--- config.mk ---
export PLATFORM = asap7
export DESIGN_NAME = row_arb_cam
export DESIGN_NICKNAME = d
export VERILOG_FILES = /design/src/rtl/row_arb_cam.sv
export SDC_FILE = /design/constraint.sdc
export NUM_CORES = 1
export LEC_CHECK = 0
export ABC_CLOCK_PERIOD_IN_PS = 2110
export BUFFER_PORTS_ARGS = -buffer_cell BUFx4_ASAP7_75t_R
export CAP_MARGIN = 25
export CORE_MARGIN = 1.5
export CORE_UTILIZATION = 42
export CORNER = BC
export DETAILED_ROUTE_END_ITERATION = 16
export PLACE_DENSITY = 0.7
export SLEW_MARGIN = 15
export SYNTH_ARGS = -nofsm -noshare
export SYNTH_HDL_FRONTEND = slang
export SYNTH_SLANG_ARGS = --single-unit
--- constraint.sdc ---
# times in ps, capacitances in fF
create_clock -name clk -period 2110 [get_ports clk]
set_input_delay 105.5 -clock clk [delete_from_list [all_inputs] [get_ports clk]]
set_output_delay 105.5 -clock clk [all_outputs]
set_load 2 [all_outputs]
--- src/rtl/row_arb_cam.sv ---
// -----------------------------------------------------------------------------
// row_arb_cam: row arbiter CAM stage that sits after the entry buffer.
//
// Each cycle the stage picks one look-up request. A Data Handler retry
// (intf_*) always wins over a UI request (ui_*). The winning key
// {prio, row, bank} is matched against a small CAM of open-row slots:
//   - hit : the request is accepted while the slot has fewer than SLOT_DEPTH
//           packets outstanding.
//   - miss: the lowest free slot is allocated for the key.
// The ack is combinational. In the following cycle the packet supplied on
// entry_pkt is forwarded, tagged with its slot index and an "opened new row"
// flag. The command scheduler retires packets per slot with release pulses.
//
// Ports
//   clk, rst                 clock, asynchronous active-high reset
//   ui_pkt_req  / ui_*       UI look-up request and key
//   intf_pkt_req / intf_*    Data Handler retry request and key (strict priority)
//   ui_pkt_ack, intf_pkt_ack same-cycle acceptance
//   entry_pkt                packet for the request acked in the previous cycle
//   out_pkt/out_valid/out_slot/out_new  forwarded packet beat
//   rel_valid, rel_slot      one packet of rel_slot retired
//   slots_used               number of valid slots (registered)
//   rel_err                  sticky flag for a release on an empty slot
// -----------------------------------------------------------------------------
package row_arb_cam_pkg;
  localparam int PRIO           = 4;
  localparam int ROW_ADDR_WIDTH = 14;
  localparam int BK_ADDR_WIDTH  = 3;
  localparam int PRIO_W         = (PRIO > 1) ? $clog2(PRIO) : 1;

  typedef logic [31:0] pkt_t;

  typedef struct packed {
    logic [PRIO_W-1:0]         prio;
    logic [ROW_ADDR_WIDTH-1:0] row;
    logic [BK_ADDR_WIDTH-1:0]  bk;
  } key_t;
endpackage

module row_arb_cam
  import row_arb_cam_pkg::*;
#(
  parameter int SLOTS      = 8,
  parameter int SLOT_DEPTH = 4
) (
  input  logic                       clk,
  input  logic                       rst,
  input  logic                       ui_pkt_req,
  input  logic [PRIO_W-1:0]          ui_prio,
  input  logic [ROW_ADDR_WIDTH-1:0]  ui_row_addr,
  input  logic [BK_ADDR_WIDTH-1:0]   ui_bk_addr,
  input  logic                       intf_pkt_req,
  input  logic [PRIO_W-1:0]          intf_prio,
  input  logic [ROW_ADDR_WIDTH-1:0]  intf_row_addr,
  input  logic [BK_ADDR_WIDTH-1:0]   intf_bk_addr,
  output logic                       ui_pkt_ack,
  output logic                       intf_pkt_ack,
  input  pkt_t                       entry_pkt,
  output pkt_t                       out_pkt,
  output logic                       out_valid,
  output logic [$clog2(SLOTS)-1:0]   out_slot,
  output logic                       out_new,
  input  logic                       rel_valid,
  input  logic [$clog2(SLOTS)-1:0]   rel_slot,
  output logic [$clog2(SLOTS):0]     slots_used,
  output logic                       rel_err
);

  localparam int SW = $clog2(SLOTS);
  localparam int CW = $clog2(SLOT_DEPTH + 1);
  localparam logic [CW-1:0] DEPTH_C = CW'(SLOT_DEPTH);
  localparam logic [CW-1:0] ONE_C   = CW'(1);

  // Slot state
  logic [SLOTS-1:0] vld_q, vld_d;
  key_t             key_q [SLOTS];
  key_t             key_d [SLOTS];
  logic [CW-1:0]    cnt_q [SLOTS];
  logic [CW-1:0]    cnt_d [SLOTS];

  // Forward stage and status registers
  logic          out_valid_q;
  logic [SW-1:0] out_slot_q;
  logic          out_new_q;
  logic [SW:0]   slots_used_q;
  logic          rel_err_q, rel_err_d;

  // Look-up results
  logic          win_req_s;
  key_t          win_key_s;
  logic          hit_any_s;
  logic [SW-1:0] hit_idx_s;
  logic          free_any_s;
  logic [SW-1:0] free_idx_s;
  logic          room_s;
  logic          accept_s;
  logic [SW-1:0] acc_idx_s;
  logic          rel_ok_s;

  function automatic logic [SW:0] popcount(input logic [SLOTS-1:0] v);
    logic [SW:0] n;
    n = '0;
    for (int i = 0; i < SLOTS; i++) begin
      n = n + (SW+1)'(v[i]);
    end
    return n;
  endfunction

  // Winner selection and CAM search against the slot state at the start of the cycle
  always_comb begin
    win_req_s  = intf_pkt_req | ui_pkt_req;
    win_key_s  = intf_pkt_req ? key_t'{prio: intf_prio, row: intf_row_addr, bk: intf_bk_addr}
                              : key_t'{prio: ui_prio,   row: ui_row_addr,   bk: ui_bk_addr};
    hit_any_s  = 1'b0;
    hit_idx_s  = '0;
    free_any_s = 1'b0;
    free_idx_s = '0;
    // Scan downwards so the lowest matching / free index is the one kept.
    // A slot freed by a release this cycle is still vld here, so a miss
    // cannot take it until the next cycle.
    for (int i = SLOTS - 1; i >= 0; i--) begin
      hit_idx_s  = (vld_q[i] && (key_q[i] == win_key_s)) ? SW'(i) : hit_idx_s;
      hit_any_s  = hit_any_s | (vld_q[i] & (key_q[i] == win_key_s));
      free_idx_s = vld_q[i] ? free_idx_s : SW'(i);
      free_any_s = free_any_s | ~vld_q[i];
    end
    room_s    = hit_any_s ? (cnt_q[hit_idx_s] < DEPTH_C) : free_any_s;
    accept_s  = win_req_s & room_s & ~rst;
    acc_idx_s = hit_any_s ? hit_idx_s : free_idx_s;
  end

  assign intf_pkt_ack = accept_s & intf_pkt_req;
  assign ui_pkt_ack   = accept_s & ~intf_pkt_req;

  // Next slot state from this cycle's accept and release
  always_comb begin
    rel_ok_s  = rel_valid & vld_q[rel_slot] & (cnt_q[rel_slot] != '0);
    rel_err_d = rel_err_q | (rel_valid & ~rel_ok_s);
    for (int i = 0; i < SLOTS; i++) begin
      logic inc_s;
      logic dec_s;
      inc_s    = accept_s & (acc_idx_s == SW'(i));
      dec_s    = rel_ok_s & (rel_slot == SW'(i));
      vld_d[i] = vld_q[i];
      key_d[i] = key_q[i];
      cnt_d[i] = cnt_q[i];
      if (inc_s && !hit_any_s) begin
        // Allocation: the slot was invalid, so no valid release can target it.
        vld_d[i] = 1'b1;
        key_d[i] = win_key_s;
        cnt_d[i] = ONE_C;
      end else if (inc_s && dec_s) begin
        // Hit and retire together cancel out; the slot stays open.
        cnt_d[i] = cnt_q[i];
      end else if (inc_s) begin
        cnt_d[i] = cnt_q[i] + ONE_C;
      end else if (dec_s) begin
        cnt_d[i] = cnt_q[i] - ONE_C;
        vld_d[i] = (cnt_q[i] != ONE_C);
      end else begin
        cnt_d[i] = cnt_q[i];
      end
    end
  end

  // State, forward stage and status registers
  always_ff @(posedge clk or posedge rst) begin
    if (rst) begin
      vld_q        <= '0;
      for (int i = 0; i < SLOTS; i++) begin
        key_q[i] <= '0;
        cnt_q[i] <= '0;
      end
      out_valid_q  <= 1'b0;
      out_slot_q   <= '0;
      out_new_q    <= 1'b0;
      slots_used_q <= '0;
      rel_err_q    <= 1'b0;
    end else begin
      vld_q        <= vld_d;
      for (int i = 0; i < SLOTS; i++) begin
        key_q[i] <= key_d[i];
        cnt_q[i] <= cnt_d[i];
      end
      out_valid_q  <= accept_s;
      if (accept_s) begin
        out_slot_q <= acc_idx_s;
      end
      out_new_q    <= accept_s & ~hit_any_s;
      slots_used_q <= popcount(vld_d);
      rel_err_q    <= rel_err_d;
    end
  end

  assign out_pkt    = entry_pkt;
  assign out_valid  = out_valid_q;
  assign out_slot   = out_slot_q;
  assign out_new    = out_new_q;
  assign slots_used = slots_used_q;
  assign rel_err    = rel_err_q;

endmodule

--- asap7_excerpts/config.mk ---
# From asap7/config.mk (excerpt)
# The design's config.mk overrides what is set with ?=.
export DONT_USE_CELLS          = *x1p*_ASAP7* *xp*_ASAP7*
export DONT_USE_CELLS          += SDF* ICG*
export PLACE_DENSITY ?= 0.60
export MIN_ROUTING_LAYER       ?= M2
export MIN_CLK_ROUTING_LAYER   ?= M4
export MAX_ROUTING_LAYER       ?= M7
--- asap7_excerpts/tech.lef ---
# From asap7/lef/asap7_tech_1x_201209.lef (excerpt)
LAYER M2
  TYPE ROUTING ;
  DIRECTION HORIZONTAL ;
  WIDTH 0.018 ;
  PITCH 0.045 0.036 ;
END M2
LAYER M3
  TYPE ROUTING ;
  DIRECTION VERTICAL ;
  PITCH 0.036 ;
  WIDTH 0.018 ;
END M3
LAYER M4
  TYPE ROUTING ;
  DIRECTION HORIZONTAL ;
  PITCH 0.048 ;
  WIDTH 0.024 ;
END M4
LAYER M5
  TYPE ROUTING ;
  DIRECTION VERTICAL ;
  PITCH 0.048 ;
  WIDTH 0.024 ;
END M5
LAYER M6
  TYPE ROUTING ;
  DIRECTION HORIZONTAL ;
  PITCH 0.064 ;
  WIDTH 0.032 ;
END M6
LAYER M7
  TYPE ROUTING ;
  DIRECTION VERTICAL ;
  PITCH 0.064 ;
  WIDTH 0.032 ;
  TYPE ROUTING ;
  DIRECTION VERTICAL ;
END M7
# From asap7/lef/asap7sc7p5t_28_R_1x_220121a.lef (excerpt)
SITE asap7sc7p5t
  CLASS CORE ;
  SIZE 0.054 BY 0.270 ;
END asap7sc7p5t
--- asap7_excerpts/setRC.tcl ---
# From asap7/setRC.tcl (excerpt)
# kohm/um and fF/um, for estimates until the routed wires are extracted.
set_layer_rc -layer M2 -resistance 4.62311E-02 -capacitance 1.84542E-01
set_layer_rc -layer M3 -resistance 3.63251E-02 -capacitance 1.53955E-01
set_layer_rc -layer M4 -resistance 2.03083E-02 -capacitance 1.89434E-01
set_layer_rc -layer M5 -resistance 1.93005E-02 -capacitance 1.71593E-01
set_layer_rc -layer M6 -resistance 1.18619E-02 -capacitance 1.76146E-01
set_layer_rc -layer M7 -resistance 1.25311E-02 -capacitance 1.47030E-01
set_wire_rc -signal -resistance 3.23151E-02 -capacitance 1.73323E-01
set_wire_rc -clock -resistance 5.13971E-02 -capacitance 1.44549E-01
--- asap7_excerpts/cells.lib ---
/* Excerpt of the cell library that the flow read, with its values unchanged. It holds, for a
   selection of cell families, the type with the most instances after synthesis of the first run.
   Some cells of the worst setup path after layout of the first run are included. Some of that
   path's arcs have their delay table, in full. Of an arc's conditions, only those that set its
   delay on the path are kept. Further tables are examples, with their first few index points only.
   Units and nominal conditions, the same in each file, are given once. Other cells, attributes and
   tables are omitted. */
/* asap7/lib/NLDM/asap7sc7p5t_AO_RVT_FF_nldm_211120.lib.gz */
library (asap7sc7p5t_AO_RVT_FF_nldm_211120) {
  delay_model : table_lookup;
  capacitive_load_unit (1,ff);
  leakage_power_unit : "1pW";
  time_unit : "1ps";
  voltage_unit : "1V";
  input_threshold_pct_fall : 50;
  input_threshold_pct_rise : 50;
  nom_temperature : 0;
  nom_voltage : 0.77;
  output_threshold_pct_fall : 50;
  output_threshold_pct_rise : 50;
  slew_lower_threshold_pct_fall : 10;
  slew_lower_threshold_pct_rise : 10;
  slew_upper_threshold_pct_fall : 90;
  slew_upper_threshold_pct_rise : 90;
  operating_conditions (PVT_0P77V_0C) {
    process : 1;
    temperature : 0;
    voltage : 0.77;
  }
  lu_table_template (delay_template_7x7_x1) {
    variable_1 : input_net_transition;
    variable_2 : total_output_net_capacitance;
  }
  cell (AO21x1_ASAP7_75t_R) {
    area : 0.08748;
    pin (Y) {
      direction : output;
      function : "(A1 * A2) + (B)";
      timing () {
        related_pin : "A1";
        timing_sense : positive_unate;
        timing_type : combinational;
        cell_rise (delay_template_7x7_x1) {
          index_1 ("5, 10, 20, 40, 80, 160, 320");
          index_2 ("0.72, 1.44, 2.88, 5.76, 11.52, 23.04, 46.08");
          values ( \
            "12.3055, 14.5756, 18.6417, 26.3407, 41.4758, 71.6442, 131.91", \
            "13.1817, 15.4555, 19.5162, 27.1924, 42.3259, 72.4991, 132.773", \
            "14.6324, 16.9478, 21.0517, 28.7675, 43.9163, 74.0792, 134.357", \
            "16.6418, 18.9863, 23.1403, 30.9362, 46.1613, 76.3499, 136.627", \
            "19.4189, 21.8306, 26.0481, 33.8641, 49.1102, 79.3977, 139.703", \
            "22.4473, 25.0522, 29.416, 37.2563, 52.5083, 82.8766, 143.398", \
            "24.9463, 27.905, 32.6417, 40.7703, 56.2426, 86.6612, 147.136" \
          );
        }
      }
    }
    pin (A1) {
      direction : input;
      capacitance : 0.620008;
    }
    pin (A2) {
      direction : input;
      capacitance : 0.634173;
    }
    pin (B) {
      direction : input;
      capacitance : 0.634463;
    }
  }
}
/* asap7/lib/NLDM/asap7sc7p5t_INVBUF_RVT_FF_nldm_220122.lib.gz */
library (asap7sc7p5t_INVBUF_RVT_FF_nldm_211120) {
  cell (INVx1_ASAP7_75t_R) {
    area : 0.04374;
    leakage_power () {
      value : 32.6162;
    }
    pin (Y) {
      direction : output;
      function : "!A";
    }
    pin (A) {
      direction : input;
      capacitance : 0.683716;
    }
  }
}
/* asap7/lib/NLDM/asap7sc7p5t_OA_RVT_FF_nldm_211120.lib.gz */
library (asap7sc7p5t_OA_RVT_FF_nldm_211120) {
  cell (OA21x2_ASAP7_75t_R) {
    area : 0.10206;
    leakage_power () {
      value : 118.393;
    }
    pin (Y) {
      direction : output;
      function : "(A1 * B) + (A2 * B)";
    }
    pin (A1) {
      direction : input;
      capacitance : 0.618357;
    }
    pin (A2) {
      direction : input;
      capacitance : 0.64849;
    }
    pin (B) {
      direction : input;
      capacitance : 0.636321;
    }
  }
}
/* asap7/lib/NLDM/asap7sc7p5t_SIMPLE_RVT_FF_nldm_211120.lib.gz */
library (asap7sc7p5t_SIMPLE_RVT_FF_nldm_250407) {
  lu_table_template (delay_template_7x7) {
    variable_1 : input_net_transition;
    variable_2 : total_output_net_capacitance;
  }
  cell (FAx1_ASAP7_75t_R) {
    area : 0.20412;
    pin (CON) {
      direction : output;
      function : "(!A * !B) + (!A * !CI) + (!B * !CI)";
      timing () {
        related_pin : "CI";
        timing_sense : negative_unate;
        timing_type : combinational;
        when : "(A * !B)";
        cell_fall (delay_template_7x7) {
          index_1 ("5, 10, 20, 40, 80, 160, 320");
          index_2 ("0.72, 1.44, 2.88, 5.76, 11.52, 23.04, 46.08");
          values ( \
            "10.9892, 14.0294, 19.9788, 31.7355, 55.1373, 101.879, 195.346", \
            "12.4386, 15.5025, 21.48, 33.2613, 56.6808, 103.44, 196.913", \
            "15.3452, 18.5059, 24.4997, 36.3204, 59.7828, 106.553, 200.036", \
            "19.2568, 23.4233, 30.4684, 42.4802, 65.9482, 112.765, 206.252", \
            "24.2047, 29.6151, 38.8998, 53.9053, 78.3794, 125.249, 218.742", \
            "30.1801, 37.2975, 49.3791, 69.267, 100.411, 150.234, 243.798", \
            "37.2115, 46.3424, 62.2412, 88.3059, 129.615, 193.806, 293.949" \
          );
        }
      }
    }
    pin (SN) {
      direction : output;
      function : "(A * B * !CI) + (A * !B * CI) + (!A * B * CI) + (!A * !B * !CI)";
    }
    pin (A) {
      direction : input;
      capacitance : 2.04328;
    }
    pin (B) {
      direction : input;
      capacitance : 2.24198;
    }
    pin (CI) {
      direction : input;
      capacitance : 1.65129;
    }
  }
  cell (NAND2x1_ASAP7_75t_R) {
    area : 0.08748;
    cell_leakage_power : 73.0228;
    leakage_power () {
      value : 73.0228;
    }
    pin (Y) {
      direction : output;
      function : "(!A) + (!B)";
    }
    pin (A) {
      direction : input;
      capacitance : 1.07898;
    }
    pin (B) {
      direction : input;
      capacitance : 1.08055;
    }
  }
}
/* asap7/lib/NLDM/asap7sc7p5t_SEQ_RVT_FF_nldm_220123.lib */
library (asap7sc7p5t_SEQ_RVT_FF_nldm_220123) {
  power_lut_template (passive_power_template_7x1) {
    variable_1 : input_transition_time;
  }
  cell (DFFASRHQNx1_ASAP7_75t_R) {
    area : 0.37908;
    leakage_power () {
      value : 190.671;
    }
    pin (QN) {
      direction : output;
      function : "IQN";
    }
    pin (CLK) {
      direction : input;
      capacitance : 0.503152;
      internal_power () {
        when : "(!D * !RESETN * !SETN * !QN)";
        rise_power (passive_power_template_7x1) {
          index_1 ("5, 10");
          values ( \
            "0.3345, 0.32966" \
          );
        }
      }
    }
    pin (D) {
      direction : input;
      capacitance : 0.623429;
    }
    pin (RESETN) {
      direction : input;
      capacitance : 0.802909;
    }
    pin (SETN) {
      direction : input;
      capacitance : 1.16446;
    }
    ff (IQN,IQNN) {
      clear : "!SETN";
      clocked_on : "CLK";
      next_state : "!D";
      preset : "!RESETN";
    }
  }
}
### Cells and area after synthesis of the first run, for the excerpt's cell types

Cells by type
* OA21x2: number 201, area 20.514 um^2
* DFFASRHQNx1: number 194, area 73.542 um^2
* NAND2x1: number 181, area 15.834 um^2
* INVx1: number 94, area 4.112 um^2
* AO21x1: number 79, area 6.911 um^2
* FAx1: number 3, area 0.612 um^2
* other types (46): number 709, area 81.502 um^2
* total: number 1461, area 203.026 um^2

### Slew, load and delay along the final worst setup path of the first run

With extracted wires. A load is pins plus wire; the timer also models wire resistance, so a delay can differ from the table's value at that load.

* kind: input to register
* arrival at the input port: 105.5 ps

Arc by arc
* BUFx4: timing arc A to Y, transitions fall to fall, wire delay to the input 0.0 ps, slew at the input 0.1 ps, load capacitance 25.66 fF, arc delay 30.0 ps, output arrival 135.6 ps
* INVx3: timing arc A to Y, transitions fall to rise, wire delay to the input 2.6 ps, slew at the input 41.9 ps, load capacitance 23.18 fF, arc delay 35.2 ps, output arrival 173.4 ps
* AO21x1: timing arc A1 to Y, transitions rise to rise, wire delay to the input 2.4 ps, slew at the input 55.9 ps, load capacitance 29.66 fF, arc delay 91.0 ps, output arrival 266.8 ps
* XOR2x2: timing arc B to Y, transitions rise to rise, wire delay to the input 8.6 ps, slew at the input 191.5 ps, load capacitance 1.26 fF, arc delay 51.3 ps, output arrival 326.8 ps
* AND5x1: timing arc E to Y, transitions rise to rise, wire delay to the input 0.1 ps, slew at the input 11.3 ps, load capacitance 0.71 fF, arc delay 30.1 ps, output arrival 356.9 ps
* AND4x1: timing arc C to Y, transitions rise to rise, wire delay to the input 0.1 ps, slew at the input 12.3 ps, load capacitance 3.91 fF, arc delay 32.7 ps, output arrival 389.7 ps
* AOI22x1: timing arc A1 to Y, transitions rise to fall, wire delay to the input 0.6 ps, slew at the input 29.9 ps, load capacitance 2.57 fF, arc delay 13.8 ps, output arrival 404.1 ps
* NAND2x1: timing arc A to Y, transitions fall to rise, wire delay to the input 0.3 ps, slew at the input 21.4 ps, load capacitance 2.77 fF, arc delay 18.8 ps, output arrival 423.1 ps
* NOR2x2: timing arc A to Y, transitions rise to fall, wire delay to the input 0.3 ps, slew at the input 23.8 ps, load capacitance 55.05 fF, arc delay 67.3 ps, output arrival 490.7 ps
* NAND3x1: timing arc A to Y, transitions fall to rise, wire delay to the input 14.4 ps, slew at the input 163.7 ps, load capacitance 6.21 fF, arc delay 62.0 ps, output arrival 567.1 ps
* AOI21x1: timing arc A1 to Y, transitions rise to fall, wire delay to the input 0.7 ps, slew at the input 73.9 ps, load capacitance 12.72 fF, arc delay 50.1 ps, output arrival 617.9 ps
* NAND2x2: timing arc B to Y, transitions fall to rise, wire delay to the input 1.0 ps, slew at the input 73.2 ps, load capacitance 36.61 fF, arc delay 66.6 ps, output arrival 685.5 ps
* OAI21x1: timing arc B to Y, transitions rise to fall, wire delay to the input 4.0 ps, slew at the input 161.3 ps, load capacitance 3.08 fF, arc delay 32.2 ps, output arrival 721.7 ps
* FAx1: timing arc A to CON, transitions fall to rise, wire delay to the input 0.4 ps, slew at the input 43.0 ps, load capacitance 3.06 fF, arc delay 35.4 ps, output arrival 757.5 ps
* FAx1: timing arc CON to SN, transitions rise to fall, wire delay to the input 0.0 ps, slew at the input 52.4 ps, load capacitance 0.84 fF, arc delay 15.6 ps, output arrival 773.1 ps
* INVx1: timing arc A to Y, transitions fall to rise, wire delay to the input 0.1 ps, slew at the input 25.0 ps, load capacitance 1.70 fF, arc delay 13.3 ps, output arrival 786.6 ps
* FAx1: timing arc CI to CON, transitions rise to fall, wire delay to the input 0.1 ps, slew at the input 16.6 ps, load capacitance 3.35 fF, arc delay 25.3 ps, output arrival 812.0 ps
* FAx1: timing arc CON to SN, transitions fall to rise, wire delay to the input 0.0 ps, slew at the input 42.5 ps, load capacitance 0.78 fF, arc delay 17.4 ps, output arrival 829.4 ps
* INVx1: timing arc A to Y, transitions rise to fall, wire delay to the input 0.0 ps, slew at the input 31.1 ps, load capacitance 1.84 fF, arc delay 13.1 ps, output arrival 842.5 ps
* FAx1: timing arc CI to CON, transitions fall to rise, wire delay to the input 0.1 ps, slew at the input 16.7 ps, load capacitance 3.99 fF, arc delay 34.1 ps, output arrival 876.7 ps
* FAx1: timing arc CON to SN, transitions rise to fall, wire delay to the input 0.0 ps, slew at the input 65.1 ps, load capacitance 1.89 fF, arc delay 23.2 ps, output arrival 899.9 ps
* AO21x1: timing arc B to Y, transitions fall to fall, wire delay to the input 0.2 ps, slew at the input 42.4 ps, load capacitance 4.20 fF, arc delay 30.9 ps, output arrival 931.0 ps
* MAJx2: timing arc C to Y, transitions fall to fall, wire delay to the input 0.3 ps, slew at the input 26.2 ps, load capacitance 1.07 fF, arc delay 23.8 ps, output arrival 955.1 ps
* AOI211x1: timing arc A2 to Y, transitions fall to rise, wire delay to the input 0.1 ps, slew at the input 8.8 ps, load capacitance 0.75 fF, arc delay 10.3 ps, output arrival 965.5 ps

* arrival time: 965.5 ps
* data required time: 2152.9 ps
* path slack: 1187.4 ps

==> results of run 1 <==
worst max-delay path, cell delays in order:
cell and delay (ps):
BUFx4 30, INVx3 35, AO21x1 91, XOR2x2 51, AND5x1 30, AND4x1 33
AOI22x1 14, NAND2x1 19, NOR2x2 67, NAND3x1 62, AOI21x1 50, NAND2x2 67
OAI21x1 32, FAx1 51, INVx1 13, FAx1 43, INVx1 13, FAx1 57
AO21x1 31, MAJx2 24, AOI211x1 10
synthesized netlist by cell type (18+ instances only):
cell type and instances:
BUFx2 82, XOR2x2 39, AND2x2 48, XNOR2x2 48
DFFASRHQNx1 194, AND5x1 29, AO22x1 30, AND3x1 30
AND4x1 41, OR2x2 29, AO21x1 79, AOI21x1 18
AOI22x1 41, OA21x2 201, OA22x2 20, INVx1 94
NOR2x1 44, BUFx3 30, NAND2x1 181, OAI22x1 19
OR3x1 27
layout by cell type (no fill, tap or decap), types with 16 or more instances in the layout:
cell	netlist	layout
OA21x2	201	201
DFFASRHQNx1	194	194
TIEHIx1	1	194
NAND2x1	181	181
INVx1	94	93
AO21x1	79	79
BUFx4	0	57
AND2x2	48	48
XNOR2x2	48	48
NOR2x1	44	44
AOI22x1	41	41
AND4x1	41	41
XOR2x2	39	39
AO22x1	30	30
AND3x1	30	30
AND5x1	29	29
OR2x2	29	29
OR3x1	27	27
OA22x2	20	20
OAI22x1	19	19
AOI21x1	18	18
BUFx16f	0	16
stage by stage:
stage	power (uW)	hold WS [ps]	utilization, %
6_report	829	40.6	46.2
5_1_grt	851	41.9	46.2
4_1_cts	826	41.1	46.2
3_5_place_dp	674	40.8	44.6
3_3_place_gp	670	40.0	44.5
2_1_floorplan	639	38.2	-
cell families (layout without fill, tap and decap cells):
logic type,count (synthesis),after routing,synth area share [%]
compound gates,469,469,26.2
fa+ha+maj,4,4,0.366
simple gates,483,483,22.7
other cells,1,194,0.0215
flops,194,194,36.2
xor+xnor,87,87,6.87
buf+inv,223,187,7.61
worst max path at each step:
| stage | end | cells after the start | startpoint | slack (ps) |
|---|---|---|---|---|
| 6_report | slots_used[2] | 21 | intf_pkt_req | 1187 |
| 3_3_place_gp | slots_used[2] | 21 | intf_pkt_req | 1158 |
| 2_1_floorplan | slots_used[2] | 18 | rst | 1152 |
| 5_1_grt | slots_used[2] | 21 | intf_pkt_req | 1156 |
| 3_5_place_dp | slots_used[2] | 21 | intf_pkt_req | 1144 |
| 4_1_cts | slots_used[2] | 21 | intf_pkt_req | 1202 |
flip-flops by register name (all words and copies together), names as in the netlist:
signal	count
cnt_q	24
out_new	1
key_q	152
out_valid	1
out_slot	3
vld_q	8
slots_used	4
rel_err	1
final cells by class:
| type | instances | area [um2] |
|---|---|---|
| fill | 2215 | 255 |
| multi-input combinational | 1043 | 114 |
| sequential | 194 | 73.5 |
| tie | 194 | 8.49 |
| clock buffer | 26 | 6.90 |
| timing repair buffer | 61 | 6.40 |
| tap | 160 | 4.67 |
| inverter | 95 | 4.21 |
| clock inverter | 5 | 0.467 |
power groups by stage:
stage	Combinational, uW	Clock (uW)	Sequential (uW)
floorplan	347	0	292
global placement	371	0	300
detailed placement	375	0	300
CTS	376	153	297
global route	392	157	302
finish	379	151	299
per-layer routing:
layer	up-vias	global-route usage (%)	share of wire, %
M5	20	2.17	2.4
M2	8641	22.9	37
M1	5215	-	-
M4	131	2.22	11
M6	0	0.118	0.16
M7	-	0	0
M3	1126	19.1	49
==> metrics.md, run 1 <==
| Metric | Value |
|---|---|
| Status | `completed` |
| RSZ-0062 raised after global routing | `false` |
| Worst-path clk slew | `around 11 ps` |
| RR Endpoint | `slots_used[2]` |
| Setup WS pre-CTS | `about 1100 ps` |
| Sw Ratio | `35.5%` |
| VDD IR max | `around 1.3 mV` |
| R2R Setup Slk | `approximately 1400 ps` |
| Yosys top cell area share | `a little over a third` |
| Yosys reg bits | `just under 200` |
| Placed inst area | `211 um2` |
| Routed wl M3 | `~2500 um` |
| Share of cells above drive strength 1 | `about a third` |
| Post-synthesis async set-or-reset flop share | `100%` |
| Number of library cell types mapped by synthesis | `52` |
| Sequential area share after synthesis | `a little over a third` |
| Worst Setup Slack, final | `between 1000 and 1500 ps` |
| P&R area growth vs syn | `7.71%` |
| Post-CTS sizing | `0` |
| Hold worst-path end | `out_slot[2]` |
| Post-cts hold buffer count | `0` |
| Vias in the first global route | `12800` |
| Final instance area | `roughly 220 um2` |
| Initial DRC count | `roughly 470` |
| Worst reg2reg path depth | `19` |
| Endpoints failing hold | `0` |
| Pin count of the biggest net entering global routing | `93` |
| DR WL/cell | `~2.8 um` |
| Core area | `between 400 and 500 um2` |
| Hold Path Class | `reg2reg` |
| Vias per cell | `between 8 and 9` |
| F_max | `1080 MHz` |
| Die height | `around 25 um` |
| Clock power frac | `a little under a fifth` |
| M2 wire length | `about 1800 um` |
| Site Rows | `80` |
| Crit path max fanout | `between 50 and 60` |
| P_int | `roughly 540 uW` |
| Pwr per Cell Area | `3790 nW/um2` |
| GRT overflow | `0` |
| Period minus WS final | `approximately 920 ps` |
| Min-delay src | `out_slot[2]` |
| Relative slew margins | `20.2%` |
| # DRC | `0` |
| Yosys warnings | `1` |
| Top Ports | `roughly 120` |
| Clock tree buffer depth | `2` |
| DRT Wirelength | `between 5000 and 6000 um` |
| Max Cap Viol | `0` |
| Port bufs | `57` |
| Antenna cells | `0` |
| Area leader, netlist | `DFFASRHQNx1` |
| Die X | `between 20 and 25 um` |
| Die area | `around 620 um2` |
| Final Skew | `approximately 8.5 ps` |
| Worst Hold Path Cells | `1` |
| Starting density of the core | `about 43%` |
| Total CTS buffers | `17` |
| Clock latency on the worst-skew pair | `around 65 ps` |
| Worst path arrival time | `966 ps` |
| Post-DP HPWL | `roughly 3500 um` |
| Drt pass-1 iters | `4` |
| Critical path class | `in2reg` |
| Post-route non-filler standard cell count | `1778` |
| Routability cong. | `around 0.61` |
| Post-CTS Setup Repair Bufs | `0` |
| Dpl cells | `1747` |
| P_sw | `slightly below 300 uW` |
| Clk sinks | `just under 200` |
| Final nets | `about 1700` |
| CP Launch Type | `primary input` |
| Setup TNS | `0 ps` |
| Fin crit share | `43.7%` |
| Final setup vio count | `0` |
| Sequential share of power | `36.0%` |
| CP Capture Type | `flop` |
| Prevailing post-synth register cell | `DFFASRHQNx1` |
| Syn Inst Count | `about 1500` |
| Worst-Margin Slew | `between 200 and 300 ps` |
| Via count | `roughly 15000` |
| Antenna viol nets, final | `0` |
| Part of the power in combinational logic | `45.7%` |
| Max H-tree Level | `4` |
| CTS Root Cell | `BUFx8` |
| Synth top area cells | `DFFASRHQNx1 36%, OA21x2 10%, NAND2x1 7.8%, XNOR2x2 3.8%, AO21x1 3.4%` |
| Leakage | `about 0.13 uW` |
| All-layer global routing usage | `about a tenth` |
| Post-Synthesis Cell Area | `slightly above 200 um2` |
| Reg2reg start | `vld_q[6]` |
| M4 Wirelength | `~560 um` |
| Count of pins over their slew limit | `0` |
| First-pass GRT wire length | `between 7000 and 8000 um` |
| CTS tree | `done` |
| CP required | `2153 ps` |
| Syn_area_per_cell | `0.139 um2` |
No activity file was read; power rests on OpenSTA's default activity.
==> run 2, diff against run 1 <==
--- a/config.mk
+++ b/config.mk
@@ -5,7 +5,8 @@
 export SDC_FILE = /design/constraint.sdc
 export NUM_CORES = 1
 export LEC_CHECK = 0
-export ABC_CLOCK_PERIOD_IN_PS = 2110
+export ABC_AREA = 1
+export ABC_CLOCK_PERIOD_IN_PS = 880
 export BUFFER_PORTS_ARGS = -buffer_cell BUFx4_ASAP7_75t_R
 export CAP_MARGIN = 25
 export CORE_MARGIN = 1.5
==> constraint.sdc (replaced) <==
# times in ps, capacitances in fF
create_clock -name clk -period 880 [get_ports clk]
set_input_delay 44 -clock clk [delete_from_list [all_inputs] [get_ports clk]]
set_output_delay 44 -clock clk [all_outputs]
set_load 2 [all_outputs]
==> metrics.md, run 2 <==
| Metric | Value |
|---|---|
| Antenna cells | `0` |
| GRT overflow | `0` |
| Initial DRC count | `between 400 and 500` |
| Count of pins over their slew limit | `0` |
| Syn_area_per_cell | `approximately 0.12 um2` |
| Area leader, netlist | `DFFASRHQNx1` |
| Largest register FFs | `152` |
| Prevailing post-synth register cell | `DFFASRHQNx1` |
| Clk sinks | `roughly 190` |
| Slowest stage cell, crit path | `NAND2x1` |
| Setup TNS | `0 ps` |
| Max Cap Viol | `0` |
| Starting density of the core | `between 40 and 50%` |
| Period minus WS final | `roughly 800 ps` |
| First-pass GRT wire length | `about 10000 um` |
| P&R area growth vs syn | `8.26%` |
| Die X | `27.7 um` |
| Vias per cell | `about 8` |
| All-layer global routing usage | `10.9%` |
| Worst Setup Slack, final | `78.7 ps` |
| Site Rows | `90` |
| RSZ-0062 raised after global routing | `false` |
| Final Skew | `13.6 ps` |
| WHS | `-1.87 ps` |
| Crit path max fanout | `53` |
| Worst-Margin Slew | `186 ps` |
| Setup WS pre-CTS | `51.5 ps` |
| Final nets | `approximately 2500` |
| Via count | `20000` |
| CP Capture Type | `flop` |
| F_max | `~1200 MHz` |
| Fill count | `3028` |
| Endpoints failing hold | `6` |
| Most frequent cells in the layout | `412 x NOR2x1, 310 x NAND2x1, 276 x INVx1` |
| Number of library cell types mapped by synthesis | `between 40 and 50` |
| Routed wl M3 | `between 3000 and 4000 um` |
| Total CTS buffers | `17` |
| # DRC | `0` |
| Status | `finished with violations` |
| CP required | `about 930 ps` |
| Port bufs | `57` |
| Largest registers | `key_q: 152 flops, cnt_q: 24 flops, vld_q: 8 flops` |
| Max H-tree Level | `4` |
| Die area | `between 700 and 800 um2` |
| Hold Path Class | `in2async` |
| Pin count of the biggest net entering global routing | `between 100 and 150` |
| Fin crit share | `approximately nine tenths` |
| Yosys reg bits | `194` |
| Worst path arrival time | `around 850 ps` |
| CTS tree | `done` |
| Failing checks | `hold timing` |
| Sequential area share after synthesis | `between 20% and 30%` |
| Post-CTS sizing | `0` |
| Post-Synthesis Cell Area | `between 200 and 300 um2` |
| Post-synthesis async set-or-reset flop share | `100%` |
| Most common cell in the synthesized netlist | `NOR2x1` |
| CTS Root Cell | `BUFx8` |
| Top Ports | `between 100 and 150` |
| Delay-heaviest family, CP | `simple AND/OR/NAND/NOR gates` |
| Synth cell count leaders | `412 x NOR2x1, 310 x NAND2x1, 277 x INVx1` |
| Commonest non-fill, non-tap cell in the layout | `NOR2x1` |
| DRT Wirelength | `6990 um` |
| Worst-path clk slew | `~16 ps` |
| Post-CTS Setup Repair Bufs | `0` |
| Routability cong. | `about 0.64` |
| Post-DP HPWL | `around 5300 um` |
| Yosys warnings | `1` |
| Critical path buffers and inverters | `7` |
| Vias in the first global route | `approximately 17000` |
| Synth top area cells | `DFFASRHQNx1 29%, NOR2x1 14%, NAND2x1 11%, AO21x1 8.4%, OAI21x1 5.2%` |
| Die height | `~28 um` |
| Share of cells above drive strength 1 | `between 10% and 20%` |
| M2 wire length | `~2400 um` |
| CP Launch Type | `primary input` |
| Crit-path max cell delay | `between 50 and 60 ps` |
| Yosys top cell area share | `between 20 and 30%` |
| Pwr per Cell Area | `just over 10000 nW/um2` |
| DR WL/cell | `between 2 and 3 um` |
| Final setup vio count | `0` |
| VDD IR max | `3.09 mV` |
| M4 Wirelength | `between 900 and 1000 um` |
| Antenna viol nets, final | `0` |
| Top reg by flops | `key_q` |
| Core area | `approximately 600 um2` |
| Leakage | `about 0.15 uW` |
| Drt pass-1 iters | `4` |
| Syn Inst Count | `~2200` |
| Critical path class | `in2reg` |
| Clock tree buffer depth | `2` |
| Relative slew margins | `a little over two fifths` |
| Clock latency on the worst-skew pair | `72 ps` |
-- run 2: where the power goes --
part           internal, uW  switching, uW
Sequential              595            232
Combinational           718            889
Clock                   193            168
-- run 2: routing by layer --
layer | track usage, % | share of wire [%]
M2 | 24.8 | 34
M3 | 22.3 | 49
M6 | 0.0483 | 0.029
M7 | 0 | 0
M4 | 3.43 | 14
M5 | 2.62 | 2.9
-- run 2: final cells by class --
type / count / area, um2 / share of cell area (%)
clock buffer: 17 / 5.31 / 1.92
inverter: 292 / 13.1 / 4.74
tap: 180 / 5.25 / 1.90
multi-input combinational: 1599 / 160 / 57.7
timing repair buffer: 71 / 7.36 / 2.66
clock inverter: 15 / 3.79 / 1.37
sequential: 194 / 73.5 / 26.6
tie: 194 / 8.49 / 3.07
-- run 2: stage by stage --
stage / hold slack, ps / utilization, % / instance area [um2] / power [uW] / cells
3_5_place_dp: 40.3 / 44.6 / 267 / 2410 / 2527
4_1_cts: 4.18 / 46.1 / 276 / 2770 / 2561
3_3_place_gp: 39.6 / 44.6 / 267 / 2400 / 2527
2_1_floorplan: 38.3 / - / 264 / 2240 / 2376
5_1_grt: 0.683 / 46.2 / 276 / 2870 / 2562
6_report: -1.87 / 46.2 / 276 / 2790 / 2562
-- run 2: logic make-up (layout without fill, tap and decap cells) --
| kind of cell | Yosys count | after routing | share of synthesized area, % |
|---|---|---|---|
| and+or+nand+nor | 1092 | 1092 | 41.2 |
| AOI/OAI and AO/OA | 462 | 462 | 18.4 |
| buffers and inverters | 389 | 395 | 8.67 |
| DFF | 194 | 194 | 28.8 |
| xor gates and xnor gates | 42 | 42 | 2.64 |
| adders and majority gates | 3 | 3 | 0.240 |
| other | 1 | 194 | 0.0171 |
-- run 2: path summary, 6_finish.rpt --
path	start	end	slack, ps	cells after the start
worst min register to register	cnt_q[10]	cnt_q[10]	40	1
max in group asynchronous	rst	key_q[1]	694	6
worst max register to register	key_q[24]	slots_used[1]	210	29
worst min-delay path	rst	cnt_q[21]	-2	3
min in group clk	rel_valid	rel_err	3	3
worst max-delay path	intf_pkt_req	slots_used[1]	79	29
-- run 2: repair_timing --
item                                   4_1_cts  5_1_grt
endpoints found under the hold margin       30        0
hold buffers                                 2        0
setup endpoints to repair                    0        0
-- run 2: worst min-delay path, cell delays in order --
cell   delay [ps]
BUFx2          10
BUFx4          18
INVx4          16
==> run 3, diff against run 2 <==
--- a/config.mk
+++ b/config.mk
@@ -7,13 +7,13 @@
 export LEC_CHECK = 0
 export ABC_AREA = 1
 export ABC_CLOCK_PERIOD_IN_PS = 880
-export BUFFER_PORTS_ARGS = -buffer_cell BUFx4_ASAP7_75t_R
+export BUFFER_PORTS_ARGS = -buffer_cell BUFx2_ASAP7_75t_R
 export CAP_MARGIN = 25
 export CORE_MARGIN = 1.5
-export CORE_UTILIZATION = 42
+export CORE_UTILIZATION = 40
 export CORNER = BC
 export DETAILED_ROUTE_END_ITERATION = 16
-export PLACE_DENSITY = 0.7
+export PLACE_DENSITY = 0.68
 export SLEW_MARGIN = 15
 export SYNTH_ARGS = -nofsm -noshare
 export SYNTH_HDL_FRONTEND = slang
==> metrics.md, run 3 (synthesis gave the netlist of run 2 again) <==
| Metric | Value |
|---|---|
| Fin crit share | `84.6%` |
| Starting density of the core | `40.3%` |
| Max Cap Viol | `0` |
| Status | `completed` |
| Worst-Margin Slew | `275 ps` |
| Sequential share of power | `29.7%` |
| Die height | `~28 um` |
| Pwr per Cell Area | `around 10000 nW/um2` |
| Via count | `roughly 20000` |
| Antenna cells | `0` |
| Delay-heaviest family, CP | `simple AND/OR/NAND/NOR gates` |
| Endpoints failing hold | `0` |
| Post-CTS sizing | `0` |
| Worst path arrival time | `around 800 ps` |
| Pin count of the biggest net entering global routing | `100` |
| Crit-path max cell delay | `about 57 ps` |
| Top reg by flops | `key_q` |
| Final Skew | `between 8 and 9 ps` |
| Worst Setup Slack, final | `approximately 140 ps` |
| Count of pins over their slew limit | `0` |
| Commonest non-fill, non-tap cell in the layout | `NOR2x1` |
| Clock power frac | `13.0%` |
| Largest register FFs | `approximately 150` |
| DR WL/cell | `approximately 2.8 um` |
| Post-cts hold buffer count | `3` |
| Crit path max fanout | `54` |
| Final setup vio count | `0` |
| Final nets | `2451` |
| Post-CTS Setup Repair Bufs | `0` |
| P_sw | `between 1000 and 1500 uW` |
| Post-DP HPWL | `around 5500 um` |
| Total CTS buffers | `17` |
| Setup TNS | `0 ps` |
| All-layer global routing usage | `a little over a tenth` |
| P_int | `approximately 1500 uW` |
| Vias per cell | `between 7 and 8` |
| CTS Root Cell | `BUFx8` |
| First-pass GRT wire length | `approximately 11000 um` |
| Routed wl M3 | `3540 um` |
| Share of cells above drive strength 1 | `between 10 and 15%` |
| P&R area growth vs syn | `8.35%` |
| Final design utilization | `between 40% and 50%` |
| DRT Wirelength | `roughly 7200 um` |
| Die X | `around 28 um` |
| Initial DRC count | `~470` |
| Leakage | `~0.15 uW` |
| Max H-tree Level | `4` |
| RSZ-0062 raised after global routing | `false` |
| Setup WS pre-CTS | `approximately 120 ps` |
| Relative slew margins | `between 10% and 20%` |
| Final instance area | `around 280 um2` |
| Largest registers | `key_q: 152 flops, cnt_q: 24 flops, vld_q: 8 flops` |
| Vias in the first global route | `approximately 18000` |
| GRT overflow | `0` |
| Hold Path Class | `in2async` |
| F_max | `roughly 1300 MHz` |
| Critical path class | `in2reg` |
| Port bufs | `57` |
| Top Ports | `~120` |
| Part of the power in combinational logic | `57.3%` |
| Drt pass-1 iters | `4` |
| Critical path buffers and inverters | `7` |
| Placed inst area | `267 um2` |
| Antenna viol nets, final | `0` |
| WHS | `roughly 0.91 ps` |
| Slowest stage cell, crit path | `NAND2x1` |
| Clock latency on the worst-skew pair | `66 ps` |
| # DRC | `0` |
| CP required | `just over 900 ps` |
| VDD IR max | `around 3 mV` |
| Clock tree buffer depth | `2` |
| Sw Ratio | `46.6%` |
| Die area | `between 700 and 800 um2` |
| Period minus WS final | `744 ps` |
| Most frequent cells in the layout | `412 x NOR2x1, 310 x NAND2x1, 276 x INVx1` |
| M2 wire length | `between 2000 and 3000 um` |
| M4 Wirelength | `approximately 950 um` |
| Worst-path clk slew | `between 10 and 15 ps` |
| CP Capture Type | `flop` |
| Routability cong. | `approximately 0.66` |
| Site Rows | `between 90 and 100` |
| Clk sinks | `approximately 190` |
| CP Launch Type | `primary input` |
| CTS tree | `done` |
| Core area | `around 630 um2` |
| Top layer in use | `M7` |
-- run 3: metrics by stage --
stage / power, uW / std cells
after global routing: 2890 / 2616
after detailed placement: 2420 / 2581
after CTS: 2790 / 2616
final: 2810 / 2616
after global placement: 2400 / 2581
after floorplan: 2240 / 2376
-- run 3: worst min-delay path, delay by kind of cell --
| kind | cells | cell delay [ps] |
|---|---|---|
| buffers and inverters | 3 | 39 |
-- run 3: layout make-up --
cell class                 count  area [um2]
timing repair buffer          72        5.54
multi-input combinational   1599         160
fill                        3184         357
tie                          194        8.49
tap                          233        6.79
sequential                   194        73.5
clock inverter                15        4.29
clock buffer                  17        5.31
inverter                     292        13.1
-- run 3: power by group through the flow --
stage	combinational, uW	sequential [uW]	clock (uW)
CTS	1590	829	368
floorplan	1450	793	0
global placement	1570	834	0
detailed placement	1590	834	0
finish	1610	835	365
global route	1670	843	381
-- run 3: worst paths after layout --
path,depth (start not counted),slack (ps),from,endpoint
worst max-delay path,29,136,intf_pkt_req,slots_used[1]
worst min-delay path,3,0.9,rst,slots_used[2]
worst max register to register,29,250,key_q[20],slots_used[1]
worst min register to register,1,41,cnt_q[10],cnt_q[10]
max in group asynchronous,5,663,rst,key_q[107]
min in group clk,4,15,rel_valid,rel_err
-- run 3: metal layers --
layer | track usage [%] | vias to the layer above
M7 | 0.0210 | -
M6 | 0.169 | 3
M5 | 2.49 | 23
M4 | 3.06 | 215
M3 | 22.0 | 1651
M2 | 24.8 | 11000
M1 | - | 7163
